File: src/rtl/vend_pkg.sv
// rtl/vend_pkg.sv - shared types, prices and coin encoding for the vend dispense scheduler
package vend_pkg;

  typedef enum logic [2:0] {
    ST_IDLE,
    ST_CHECK,
    ST_DISPENSE,
    ST_CHANGE,
    ST_DONE
  } state_t;

  localparam logic [1:0] STATUS_OK        = 2'd0;
  localparam logic [1:0] STATUS_SOLD_OUT  = 2'd1;
  localparam logic [1:0] STATUS_NO_CREDIT = 2'd2;

  localparam logic [2:0] COIN_NONE = 3'b000;
  localparam logic [2:0] COIN_5    = 3'b001;
  localparam logic [2:0] COIN_10   = 3'b010;
  localparam logic [2:0] COIN_25   = 3'b100;

  function automatic logic [7:0] price(input logic [1:0] prod);
    price = 8'd15;
    case (prod)
      2'd0: price = 8'd15;
      2'd1: price = 8'd20;
      2'd2: price = 8'd25;
      2'd3: price = 8'd30;
      default: price = 8'd15;
    endcase
  endfunction

  function automatic logic [7:0] coin_value(input logic [2:0] coin);
    coin_value = 8'd0;
    case (coin)
      COIN_25: coin_value = 8'd25;
      COIN_10: coin_value = 8'd10;
      COIN_5:  coin_value = 8'd5;
      default: coin_value = 8'd0;
    endcase
  endfunction

endpackage

File: src/rtl/vend_inventory.sv
// rtl/vend_inventory.sv - four 3-bit per-product stock counters with restock load and decrement
module vend_inventory #(
  parameter int INV_INIT = 5
) (
  input  logic        clk,
  input  logic        clr,
  input  logic        i_load,
  input  logic        i_dec,
  input  logic [1:0]  i_prod,
  output logic [11:0] o_stock
);

  localparam logic [2:0] LP_INIT = 3'(INV_INIT);

  logic [2:0] r_cnt [4];

  always_ff @(posedge clk) begin
    if (clr || i_load) begin
      for (int i = 0; i < 4; i++) r_cnt[i] <= LP_INIT;
    end else if (i_dec && (r_cnt[i_prod] != 3'd0)) begin
      r_cnt[i_prod] <= r_cnt[i_prod] - 3'd1;
    end
  end

  for (genvar g = 0; g < 4; g++) begin : g_pack
    assign o_stock[3*g +: 3] = r_cnt[g];
  end

endmodule

File: src/rtl/vend_dispense_scheduler.sv
// rtl/vend_dispense_scheduler.sv - sequences stock check, product dispense and tick-paced change payout
module vend_dispense_scheduler
  import vend_pkg::*;
#(
  parameter int INV_INIT   = 5,
  parameter int DISP_TICKS = 2
) (
  input  logic        clk,
  input  logic        clr,
  input  logic        tick,
  input  logic        restock,
  input  logic        req_valid,
  output logic        req_ready,
  input  logic [1:0]  req_prod,
  input  logic [7:0]  req_credit,
  output logic [3:0]  dispense,
  output logic [2:0]  coin_out,
  output logic [7:0]  change_left,
  output logic        busy,
  output logic        done,
  output logic [1:0]  status,
  output logic [11:0] stock
);

  localparam logic [7:0] LP_LAST_TICK = 8'(DISP_TICKS - 1);

  state_t     r_state, w_next;
  logic [1:0] r_prod;
  logic [7:0] r_credit;
  logic [7:0] r_change;
  logic [1:0] r_status;
  logic [2:0] r_coin;
  logic [7:0] r_tick_cnt;
  logic [2:0] w_stock_cur;
  logic [2:0] w_coin;
  logic       w_dec;
  logic       w_load;
  logic       w_reject;

  function automatic logic [2:0] f_coin(input logic [7:0] owed);
    if (owed >= 8'd25)      f_coin = COIN_25;
    else if (owed >= 8'd10) f_coin = COIN_10;
    else if (owed != 8'd0)  f_coin = COIN_5;
    else                    f_coin = COIN_NONE;
  endfunction

  vend_inventory #(.INV_INIT(INV_INIT)) u_inventory (
    .clk     (clk),
    .clr     (clr),
    .i_load  (w_load),
    .i_dec   (w_dec),
    .i_prod  (r_prod),
    .o_stock (stock)
  );

  always_comb begin
    w_stock_cur = stock[2:0];
    case (r_prod)
      2'd0: w_stock_cur = stock[2:0];
      2'd1: w_stock_cur = stock[5:3];
      2'd2: w_stock_cur = stock[8:6];
      2'd3: w_stock_cur = stock[11:9];
      default: w_stock_cur = stock[2:0];
    endcase
  end

  assign w_reject = (w_stock_cur == 3'd0) || (r_credit < price(r_prod));
  assign w_coin   = f_coin(r_change);

  always_ff @(posedge clk) begin
    if (clr) r_state <= ST_IDLE;
    else     r_state <= w_next;
  end

  always_comb begin
    w_next = r_state;
    w_dec  = 1'b0;
    w_load = 1'b0;
    case (r_state)
      ST_IDLE: begin
        if (restock)        w_load = 1'b1;
        else if (req_valid) w_next = ST_CHECK;
      end
      ST_CHECK: begin
        if (w_reject) begin
          w_next = ST_CHANGE;
        end else begin
          w_next = ST_DISPENSE;
          w_dec  = 1'b1;
        end
      end
      ST_DISPENSE: if (tick && (r_tick_cnt == LP_LAST_TICK)) w_next = ST_CHANGE;
      ST_CHANGE:   if (r_change == 8'd0) w_next = ST_DONE;
      ST_DONE:     w_next = ST_IDLE;
      default:     w_next = ST_IDLE;
    endcase
  end

  // Coin and remaining change update together so the display never shows a paid coin as owed.
  always_ff @(posedge clk) begin
    if (clr) begin
      r_prod     <= 2'd0;
      r_credit   <= 8'd0;
      r_change   <= 8'd0;
      r_status   <= STATUS_OK;
      r_coin     <= COIN_NONE;
      r_tick_cnt <= 8'd0;
    end else begin
      r_coin <= COIN_NONE;
      case (r_state)
        ST_IDLE: begin
          if (req_valid && req_ready) begin
            r_prod   <= req_prod;
            r_credit <= req_credit;
          end
        end
        ST_CHECK: begin
          r_tick_cnt <= 8'd0;
          if (w_stock_cur == 3'd0) begin
            r_status <= STATUS_SOLD_OUT;
            r_change <= r_credit;
          end else if (r_credit < price(r_prod)) begin
            r_status <= STATUS_NO_CREDIT;
            r_change <= r_credit;
          end else begin
            r_status <= STATUS_OK;
            r_change <= r_credit - price(r_prod);
          end
        end
        ST_DISPENSE: if (tick) r_tick_cnt <= r_tick_cnt + 8'd1;
        ST_CHANGE: begin
          if (tick && (r_change != 8'd0)) begin
            r_coin   <= w_coin;
            r_change <= r_change - coin_value(w_coin);
          end
        end
        default: ;
      endcase
    end
  end

  assign req_ready   = (r_state == ST_IDLE) && !restock;
  assign busy        = (r_state != ST_IDLE);
  assign done        = (r_state == ST_DONE);
  assign dispense    = (r_state == ST_DISPENSE) ? (4'b0001 << r_prod) : 4'b0000;
  assign coin_out    = r_coin;
  assign change_left = r_change;
  assign status      = r_status;

endmodule

File: config.mk
export PLATFORM = ihp-sg13g2
export DESIGN_NAME = vend_dispense_scheduler
export DESIGN_NICKNAME = d
export VERILOG_FILES = /design/src/rtl/vend_pkg.sv /design/src/rtl/vend_inventory.sv /design/src/rtl/vend_dispense_scheduler.sv
export SDC_FILE = /design/constraint.sdc
export NUM_CORES = 1
export LEC_CHECK = 0
export ABC_CLOCK_PERIOD_IN_PS = 1780
export BUFFER_PORTS_ARGS = -buffer_cell sg13g2_buf_4
export CAP_MARGIN = 20
export CORE_MARGIN = 25
export CORE_UTILIZATION = 55
export CTS_BUF_LIST = sg13g2_buf_2
export CTS_CLUSTER_SIZE = 7
export DETAILED_ROUTE_END_ITERATION = 10
export PLACE_DENSITY = 0.86
export SKIP_LAST_GASP = 1
export SLEW_MARGIN = 20
export SYNTH_ARGS = -nofsm -noshare
export SYNTH_HDL_FRONTEND = slang
export SYNTH_SLANG_ARGS = --single-unit
File: constraint.sdc
create_clock -name clk -period 1.78 [get_ports clk]
set_input_delay 0.267 -clock clk [delete_from_list [all_inputs] [get_ports clk]]
set_output_delay 0.267 -clock clk [all_outputs]
set_load 0.01 [all_outputs]
==> Yosys cells after proc, flatten, opt, wreduce, memory -nomap -nowiden <==
Memories as Yosys holds them, arrays and structs flattened. A register that Yosys moved wholly into a read port is not among the register bits.
Index checks and enable logic that the tools add are counted.
{ "totals": {"n_memories": 1, "ram_bits": 12, "ff_bits": 34, "in_bits": 15} }
{ "memory_table": {"columns": ["memory", "depth", "width", "rd", "rd_ports_with_merged_regs", "write_ports", "line_no", "rtl"], "rows": [
  ["u_inventory.r_cnt", 4, 3, 5, 1, 4, "vend_inventory.sv:15", "logic [2:0] r_cnt [4];"]
]} }
{ "op_classes": {"n_eq_ne": 17, "n_addsub": 4, "n_shift": 1, "bitwise": 2, "muxes": 45, "reduce_logical": 23, "magnitude_cmp": 4} }
{ "ops": {"columns": ["operator", "count"], "rows": [
  ["$mux 8", 14],
  ["$pmux 8 s2", 2],
  ["$pmux 8 s4", 1],
  ["$pmux 3 s4", 2],
  ["$mux 3", 6],
  ["$lt 8x8->1", 2],
  ["$sub 8x8->8", 2],
  ["$pmux 5 s3", 1],
  ["$mux 1", 12],
  ["$mux 2", 6],
  ["$ne 2x2->1 const B", 6],
  ["$eq 3x2->1 const B", 3],
  ["$add 8x1->8 const B", 1],
  ["$eq 8x1->1 const B", 1],
  ["$ge 8x4->1 const B", 1],
  ["$ge 8x5->1 const B", 1],
  ["$logic_not 8->1", 1],
  ["$reduce_bool 8->1", 1],
  ["$eq 3x1->1 const B", 2],
  ["$eq 3x3->1 const B", 2],
  ["$logic_not 3->1", 2],
  ["$reduce_and 2->1", 3],
  ["$reduce_bool 3->1", 2],
  ["$reduce_or 3->1", 2],
  ["other kinds (12)", 20]
]} }

==> Longest topological paths before layout <==
Gate-level depths: netlist of the first run.
{ "depth": {"depth_word": 15, "mapped_depth": 8, "depth_no_buf": 6} }

==> By module <==
From an unflattened synthesis of the first run, not the netlist that was laid out.
{ "hier_totals": {"cells_unflattened": 396, "area_unflattened_um2": 5680.7} }
{ "modules_own_cells": {"columns": ["mod", "cells_per_inst", "area_each_um2", "n_inst", "seq_area_each_um2"], "rows": [
  ["vend_dispense_scheduler", 330, 4476.0, 1, 1665.6],
  ["vend_inventory", 66, 1204.7, 1, 587.9]
]} }

==> Least setup slack after synthesis of the first run <==
No wires, ideal clock.
{ "synth_path": {"path_type": "register to register", "from": "register r_credit[1]", "to": "memory u_inventory.r_cnt[3][1]", "path_buffers": 2, "required_ns": 1.662, "stages_incl_launch_ff": 9, "path_slack_ns": 0.348, "period_less_slack_ns": 1.432, "t_arrival_ns": 1.314, "cell_sequence": "dfrbpq_1 buf_8 and4_1 a21o_1 nand4_1 buf_4 a221oi_1 nand3_1 mux2_1"} }
{ "synth_lines": {"columns": ["element", "line_no", "rtl"], "rows": [
  ["from (decl)", "vend_dispense_scheduler.sv:29", "logic [7:0] r_credit;"],
  ["from (signal assigned)", "vend_dispense_scheduler.sv:114", "r_credit <= req_credit;"],
  ["to (decl)", "vend_inventory.sv:15", null]
]} }

==> impl_metrics.py, run 1 <==
metrics = {
    "place": {
        "gp_congestion": 0.493,
        "port-buffer-count": 46,
        "dpl.hpwl_mm": 8.82,
        "dp_cells": 472,
    },
    "critical_path": {
        "critical_path_arrival_ns": 1.78,
        "cp_data_required_time_ns": 1.93,
        "path_class": "flip-flop to flip-flop",
        "cp_max_fo": 8,
        "rr_startpoint": "r_prod[0]",
        "startpoint_type": "flip-flop",
        "crit_start": "r_prod[0]",
        "crit_path_end_kind": "flip-flop",
        "r2r_setup_slack_ns": 0.15,
        "rr_endpoint": "u_inventory.r_cnt[3][0]",
        "worst_r2r_path_depth": 7,
    },
    "global_route": {
        "grt_overflow": 0,
        "grt_pass1_wl_mm": 18.4,
        "grt_pass1_vias": 2973,
        "grt_start_max_net_pins": 9,
        "track_usage_pct": 6.78,
        "antenna_found_initial": 0,
    },
    "sta": {
        "setup-violations-final": 0,
        "tns_ns": 0,
        "min_period_ns": 1.63,
        "whs_ns": 0.145,
        "rsz0062_at_grt": "no",
        "skew_ns": 0.0177,
        "worst_pin_slew_ns": 0.338,
        "timing.final.crit_share_pct": 91.4,
        "slew_headroom_pct": 86.5,
        "fmax_mhz": 615,
        "maxSlewViolCount": 0,
        "finalHoldViolCount": 0,
        "drv_fanout": 0,
    },
    "pwr": {
        "p_per_area_mw_per_mm2": 329,
        "p_leak_nw": 233,
        "vdd_drop_max_v": 0.00610,
    },
    "cells_and_area": {
        "final_cell_mix": "nand2_1 (48), dfrbpq_1 (48), tiehi (48)",
        "nNetsFinal": 498,
        "fin_cells": 481,
        "syn2layout_area_growth_pct": 18.7,
        "n_antenna_cell": 0,
        "layout-drive-gt1-share_pct": 12.3,
    },
    "logic_synthesis": {
        "syn-instance-count": 376,
        "syn_area_per_cell_sq_um": 15.1,
        "synth_cell_type_count": 34,
        "ys_seq_elements": 48,
        "synth-main-ff-cell": "dfrbpq_1",
        "ys_warn_count": 1,
        "synth-seq-area-share_pct": 41.5,
        "syn_area_sq_mm": 0.00567,
    },
    "clock_tree": {
        "cts.clk_slew.worst_paths_ns": 0.08,
        "cts_resized": 0,
        "ctsHoldBuffers": 0,
        "post_cts.repair.setup_buffers": 0,
        "clk_latency_ns": 0.28,
        "htree_levels": 3,
        "clock_path_buffers": 2,
        "clkSinkCount": 48,
        "cts_root_buf": "buf_2",
        "cts_buffers": 9,
        "cts_tree": "built",
    },
    "die": {
        "die_x_um": 152,
        "ioPinCount": 47,
        "initial_utilization_pct": 57.2,
        "rows": 26,
        "die_h_um": 152,
        "nWellTaps": 0,
        "dieArea_sq_mm": 0.0230,
        "core_sq_mm": 0.00991,
    },
    "routing": {
        "initialDrtViolationCount": 286,
        "vias": 2951,
        "drc_errors": 0,
        "routed_wl_mm": 11.2,
        "drt_first_pass_iters": 4,
        "route.antenna.remaining_nets": 0,
        "wl_per_cell_um": 23.3,
        "vias_per_cell": 6.14,
    },
    "min_path": {
        "hp-class": "primary input to flip-flop",
        "hp-start": "clr",
        "hold_depth": 2,
    },
    "outcome": {
        "status": "completed",
    },
    "job": {
        "max_cap_viol_count": 0,
    },
}
## layer usage
metal	up-vias	global-route usage [%]	wire [um]
Metal3	114	10.2	4840
Metal4	0	0.0194	433
Metal2	1313	17.8	5940
Metal1	1524	-	-
Metal5	-	0	0
## worst max path at each step
| stage | end | depth (start not counted) |
|---|---|---|
| 2_1_floorplan | u_inventory.r_cnt[3][1] | 8 |
| 3_3_place_gp | u_inventory.r_cnt[3][1] | 7 |
| 3_5_place_dp | u_inventory.r_cnt[3][2] | 7 |
| 4_1_cts | dispense[3] | 5 |
| 5_1_grt | u_inventory.r_cnt[3][0] | 7 |
| 6_report | u_inventory.r_cnt[3][0] | 7 |
## where the power goes
part           switching [mW]  total [mW]  internal [mW]
Sequential             0.0327        1.50           1.47
Combinational           0.224       0.380          0.157
Clock                   0.234       0.335          0.100
Total                   0.490        2.21           1.72
## Yosys cell counts (all sizes together), types with 6 or more instances
master	n	area share, %
a21o	8	1.8
a21oi	33	5.3
nor2	34	4.5
nor2b	9	1.4
nand2b	17	2.7
mux2	19	6.1
dfrbpq	48	41
nand2	48	6.1
buf	21	3.6
o21ai	26	4.2
nand3	10	1.6
nor3	13	2.2
or2	7	1.1
inv	15	1.4
a221oi	16	4.1
and2	9	1.4
xnor2	6	1.5
## critical path: stages (launching register included)
cell	delay [ns]
dfrbpq_1	0.26
buf_1	0.14
nor2b_1	0.10
o21ai_1	0.12
nand4_1	0.16
a221oi_1	0.31
nand3_1	0.25
mux2_1	0.18
## metrics by stage
| stage | setup WS [ns] | utilization, % | area, sq um | power, mW |
|---|---|---|---|---|
| 4_1_cts | 0.170 | 67.9 | 6730 | 2.22 |
| 3_5_place_dp | 0.207 | 67.1 | 6650 | 1.90 |
| 6_report | 0.153 | 67.9 | 6730 | 2.21 |
| 3_3_place_gp | 0.252 | 67.1 | 6650 | 1.89 |
| 2_1_floorplan | 0.348 | - | 6010 | 1.79 |
| 5_1_grt | 0.0467 | 67.9 | 6730 | 2.31 |
## flip-flops by register name, summed over array words and instances, names as in the netlist, named ones only
signal,cells
r_state,3
r_prod,2
coin_out,3
u_inventory.r_cnt,12
status,2
r_credit,8
change_left,8
r_tick_cnt,8
## cell type report
class                   count  area, sq um
fillers                   494         3180
multi-input cells         291         3030
flip-flops and latches     48         2350
inverters                  15         81.6
clock buffers               9         81.6
tie cells                  48          348
repair buffers             70          842
## cells by family after synthesis
group	share of synthesized area [%]
DFF	41.5
and+or+nand+nor	26.2
other	0.128
xor gates and xnor gates	2.82
buffers and inverters	5.02
AOI/OAI and AO/OA	16.3
muxes	8.10
No activity file was read; power rests on OpenSTA's default activity.
==> run 2: changes to the inputs <==
PLACE_DENSITY = 0.78   (was 0.86)
==> run 2 against run 1 <==
Effect of this change:
- count of clock-buffer cells in the layout unchanged
- fmax shrank 1.0%
- via count decreased by 1.6%
- critical path depth down 1
- highest routed layer is now Metal5
- total power is 0.50% lower
- sequential power barely moved
- largest cell class unchanged
- setup slack got worse by 0.017 ns
- sequential share of layout area down 0.085 points
==> impl_metrics.py, run 2 (same netlist as run 1, synthesis figures left out) <==
metrics = {
    "pwr": {
        "power_frac_seq_pct": 68.0,
        "p_leak_nw": 227,
        "switching_share_pct": 21.6,
        "combPwrFrac_pct": 17.4,
        "clockPowerShare_pct": 14.6,
        "switchingPower_mw": 0.476,
        "p_per_area_mw_per_mm2": 327,
        "vdd_drop_max_v": 0.00445,
        "cellInternalPower_mw": 1.73,
    },
    "sta": {
        "drv_fanout": 0,
        "timing.final.crit_share_pct": 92.3,
        "whs_ns": 0.171,
        "slew_headroom_pct": 84.8,
        "fmax_mhz": 608,
        "setup_slack_ns": 0.136,
        "skew_ns": 0.0153,
        "rsz0062_at_grt": "no",
        "maxSlewViolCount": 0,
        "worst_pin_slew_ns": 0.380,
        "tns_ns": 0,
        "setup-violations-final": 0,
        "finalHoldViolCount": 0,
        "min_period_ns": 1.64,
    },
    "cells_and_area": {
        "syn2layout_area_growth_pct": 19.0,
        "fin_area_sq_mm": 0.00675,
        "layout-drive-gt1-share_pct": 12.4,
        "final_cell_mix": "nand2_1 (48), dfrbpq_1 (48), tiehi (48)",
        "final_util_pct": 68.1,
        "largest_reg_flops": 12,
        "nNetsFinal": 500,
        "n_antenna_cell": 0,
        "top_register": "u_inventory.r_cnt",
    },
    "min_path": {
        "hold_depth": 2,
        "hp-class": "primary input to flip-flop",
        "hp-start": "clr",
    },
    "critical_path": {
        "rr_endpoint": "u_inventory.r_cnt[3][0]",
        "cp_max_fo": 8,
        "cp_data_required_time_ns": 1.92,
        "r2r_setup_slack_ns": 0.14,
        "crit_path_end_kind": "flip-flop",
        "crit_start": "r_credit[2]",
        "critical_path_arrival_ns": 1.78,
        "worst_r2r_path_depth": 6,
        "startpoint_type": "flip-flop",
        "rr_startpoint": "r_credit[2]",
        "path_class": "flip-flop to flip-flop",
    },
    "place": {
        "gp_congestion": 0.475,
        "placed_cell_area_sq_mm": 0.00667,
        "dpl.hpwl_mm": 8.80,
        "port-buffer-count": 46,
        "pre_cts_slack_ns": 0.166,
    },
    "routing": {
        "drc_errors": 0,
        "route.antenna.remaining_nets": 0,
        "initialDrtViolationCount": 255,
        "wl_per_cell_um": 22.8,
        "vias_per_cell": 6.01,
        "drt_first_pass_iters": 4,
        "vias": 2903,
        "routed_wl_mm": 11.0,
    },
    "clock_tree": {
        "clkSinkCount": 48,
        "clk_latency_ns": 0.25,
        "htree_levels": 3,
        "ctsHoldBuffers": 0,
        "cts_root_buf": "buf_2",
        "cts.clk_slew.worst_paths_ns": 0.08,
        "cts_tree": "built",
        "cts_buffers": 9,
        "clock_path_buffers": 2,
        "post_cts.repair.setup_buffers": 0,
        "cts_resized": 0,
    },
    "global_route": {
        "antenna_found_initial": 0,
        "grt_overflow": 0,
        "grt_start_max_net_pins": 9,
        "grt_pass1_vias": 2841,
        "track_usage_pct": 6.59,
        "grt_pass1_wl_mm": 17.8,
    },
    "die": {
        "nWellTaps": 0,
        "rows": 26,
        "ioPinCount": 47,
        "initial_utilization_pct": 57.2,
        "core_sq_mm": 0.00991,
        "die_x_um": 152,
        "die_h_um": 152,
        "dieArea_sq_mm": 0.0230,
    },
    "outcome": {
        "status": "completed",
    },
    "job": {
        "max_cap_viol_count": 0,
    },
}
## run 2: cell count changes in the layout (fill, tap and decap cells not counted)
cell   previous run  this run
buf_1            24        25
buf_2             9        10
## run 2: critical path, stage by stage, from the launching register on
cell,delay [ns]
dfrbpq_1,0.27
and4_1,0.20
a21o_1,0.11
nand4_1,0.17
a221oi_1,0.34
nand3_1,0.26
mux2_1,0.18
## run 2: worst max-delay path by stage
stage / to / slack, ns / cells after the start
4_1_cts: u_inventory.r_cnt[3][2] / 0.15 / 6
2_1_floorplan: u_inventory.r_cnt[3][1] / 0.35 / 8
6_report: u_inventory.r_cnt[3][0] / 0.14 / 6
3_5_place_dp: u_inventory.r_cnt[3][1] / 0.17 / 6
5_1_grt: u_inventory.r_cnt[3][0] / 0.03 / 6
3_3_place_gp: u_inventory.r_cnt[3][1] / 0.20 / 6
## run 2: final cells by class
class	instances	area, sq um
clock buffers	9	81.6
fillers	515	3160
inverters	15	81.6
multi-input cells	291	3030
flip-flops and latches	48	2350
tie cells	48	348
repair buffers	72	858
## run 2: per-stage QoR
step,power [mW],std cells
global placement,1.90,474
CTS,2.22,483
detailed placement,1.91,474
floorplan,1.79,423
global route,2.30,483
finish,2.20,483
## run 2: power by group through the flow
stage	logic (mW)	clock network, mW	registers (mW)
final	0.383	0.322	1.50
after global routing	0.428	0.377	1.50
after CTS	0.381	0.337	1.50
after detailed placement	0.379	0	1.53
after global placement	0.376	0	1.53
after floorplan	0.270	0	1.52
## run 2: per-layer routing
metal	track usage [%]	routed length [um]	up-vias
Metal1	-	-	1536
Metal2	17.4	5770	1270
Metal3	9.78	4730	94
Metal4	0.0581	508	3
Metal5	0	23	-
==> run 3: changes to the inputs <==
ABC_CLOCK_PERIOD_IN_PS = 1600   (was 1780)
clock period = 1.6 ns   (was 1.78 ns; I/O delays follow)
==> run 3 against run 2 <==
Effect of this change:
- routed wire length increased by 1.3%
- sequential power increased by 11%
- worst hold slack got worse by 0.036 ns
- critical path depth increased by 2
- setup slack got worse by 0.066 ns
- register-to-register slack got worse by 0.07 ns
- combinational power increased by 15%
- critical path type unchanged
- largest power group unchanged
- highest routed layer unchanged
==> impl_metrics.py, run 3 (same netlist as run 1, synthesis figures left out) <==
metrics = {
    "place": {
        "port-buffer-count": 46,
        "gp_congestion": 0.485,
        "dpl.hpwl_mm": 9.03,
    },
    "cells_and_area": {
        "layout-drive-gt1-share_pct": 13.0,
        "syn2layout_area_growth_pct": 20.4,
        "final.fill_count": 487,
        "largest_reg_flops": 12,
        "final_cell_mix": "nand2_1 (48), tiehi (48), dfrbpq_1 (47)",
        "top_register": "u_inventory.r_cnt",
        "ff_latch_area_sq_mm": 0.00235,
        "n_antenna_cell": 0,
        "nNetsFinal": 509,
        "multiInputGateArea_sq_mm": 0.00304,
    },
    "sta": {
        "whs_ns": 0.134,
        "rsz0062_at_grt": "yes",
        "min_period_ns": 1.53,
        "skew_ns": 0.0114,
        "drv_fanout": 0,
        "setup-violations-final": 0,
        "finalHoldViolCount": 0,
        "timing.final.crit_share_pct": 95.6,
        "slew_headroom_pct": 87.4,
        "worst_pin_slew_ns": 0.317,
        "fmax_mhz": 654,
        "maxSlewViolCount": 0,
    },
    "clock_tree": {
        "post_cts.repair.setup_buffers": 0,
        "clk_latency_ns": 0.26,
        "clock_path_buffers": 2,
        "htree_levels": 3,
        "cts_root_buf": "buf_2",
        "clkSinkCount": 48,
        "cts.clk_slew.worst_paths_ns": 0.08,
        "cts_buffers": 9,
        "cts_tree": "built",
    },
    "global_route": {
        "antenna_found_initial": 0,
        "grt_start_max_net_pins": 9,
        "track_usage_pct": 6.79,
        "grtUsagemetal2_pct": 18.0,
        "grt_pass1_vias": 2973,
        "grtUsagemetal3_pct": 10.1,
        "grt.busiest_layer": "Metal2",
        "grt_overflow": 0,
        "grt_pass1_wl_mm": 18.4,
        "metal4_usage_pct": 0,
    },
    "die": {
        "nWellTaps": 0,
        "core_sq_mm": 0.00991,
        "die_h_um": 152,
        "rows": 26,
        "initial_utilization_pct": 57.2,
        "ioPinCount": 47,
        "die_x_um": 152,
        "dieArea_sq_mm": 0.0230,
    },
    "pwr": {
        "clockPowerShare_pct": 14.6,
        "cellInternalPower_mw": 1.93,
        "combPwrFrac_pct": 17.8,
        "power_frac_seq_pct": 67.6,
        "switching_share_pct": 21.8,
        "switchingPower_mw": 0.538,
        "p_leak_nw": 229,
        "vdd_drop_max_v": 0.00278,
        "p_per_area_mw_per_mm2": 361,
        "power_mw": 2.47,
    },
    "critical_path": {
        "worst_r2r_path_depth": 8,
        "cp_data_required_time_ns": 1.74,
        "startpoint_type": "flip-flop",
        "rr_endpoint": "u_inventory.r_cnt[2][2]",
        "cp_max_fo": 7,
        "r2r_setup_slack_ns": 0.07,
        "critical_path_arrival_ns": 1.67,
        "rr_startpoint": "r_prod[0]",
        "path_class": "flip-flop to flip-flop",
        "crit_path_end_kind": "flip-flop",
    },
    "routing": {
        "initialDrtViolationCount": 257,
        "routed_wl_mm": 11.2,
        "wl_per_cell_um": 22.7,
        "vias": 2906,
        "drc_errors": 0,
        "drt_first_pass_iters": 5,
        "route.antenna.remaining_nets": 0,
        "vias_per_cell": 5.91,
    },
    "min_path": {
        "hold_depth": 2,
        "holdPathEnd": "r_prod[0]",
        "hp-class": "primary input to flip-flop",
        "hp-start": "clr",
    },
    "outcome": {
        "status": "completed",
    },
    "job": {
        "max_cap_viol_count": 0,
    },
}
==> run 3: power by group through the flow <==
stage,clock network [mW],registers [mW],logic (mW)
global placement,0,1.70,0.428
global route,0.423,1.66,0.490
CTS,0.376,1.66,0.435
detailed placement,0,1.70,0.433
floorplan,0,1.69,0.300
finish,0.361,1.67,0.440
==> run 3: what timing repair did <==
item                       4_1_cts  5_1_grt
setup endpoints to repair        0        2
hold buffers                     0        0
gates resized for setup          0        3
==> run 3: final cells by class <==
cell class	count	area share, %
multi-input combinational	291	44.5
sequential	48	34.5
timing repair buffer	81	13.6
tie	48	5.10
clock buffer	9	1.20
inverter	15	1.20
==> run 3: worst max path at each step <==
stage / from / endpoint / slack [ns] / cells past startpoint
finish: r_prod[0] / u_inventory.r_cnt[2][2] / 0.07 / 8
global route: r_prod[0] / u_inventory.r_cnt[0][1] / -0.003 / 8
CTS: r_credit[3] / change_left[2] / 0.09 / 7
detailed placement: r_credit[3] / change_left[2] / 0.11 / 7
global placement: r_credit[3] / change_left[2] / 0.17 / 7
floorplan: r_credit[1] / u_inventory.r_cnt[3][1] / 0.17 / 8
==> run 3: routing by layer <==
metal	up-vias	wire, um
Metal1	1546	-
Metal2	1288	6150
Metal3	70	4720
Metal4	2	302
Metal5	-	18
==> run 3: critical path, cell delays in order (launching register included) <==
cell	delay (ns)
dfrbpq_1	0.25
buf_1	0.13
nor2b_1	0.08
a221oi_1	0.23
inv_1	0.07
a221oi_1	0.18
buf_1	0.14
nand2_1	0.14
mux2_1	0.17
==> run 3: per-stage QoR <==
stage,instances,setup WS (ns),setup TNS [ns],utilization (%),area [sq um]
final,492,0.0702,0,68.9,6830
after global routing,492,-0.00286,-0.00505,68.9,6830
after CTS,492,0.0944,0,68.8,6810
after detailed placement,483,0.109,0,68.0,6730
after global placement,483,0.170,0,68.0,6730
after floorplan,423,0.168,0,-,6010
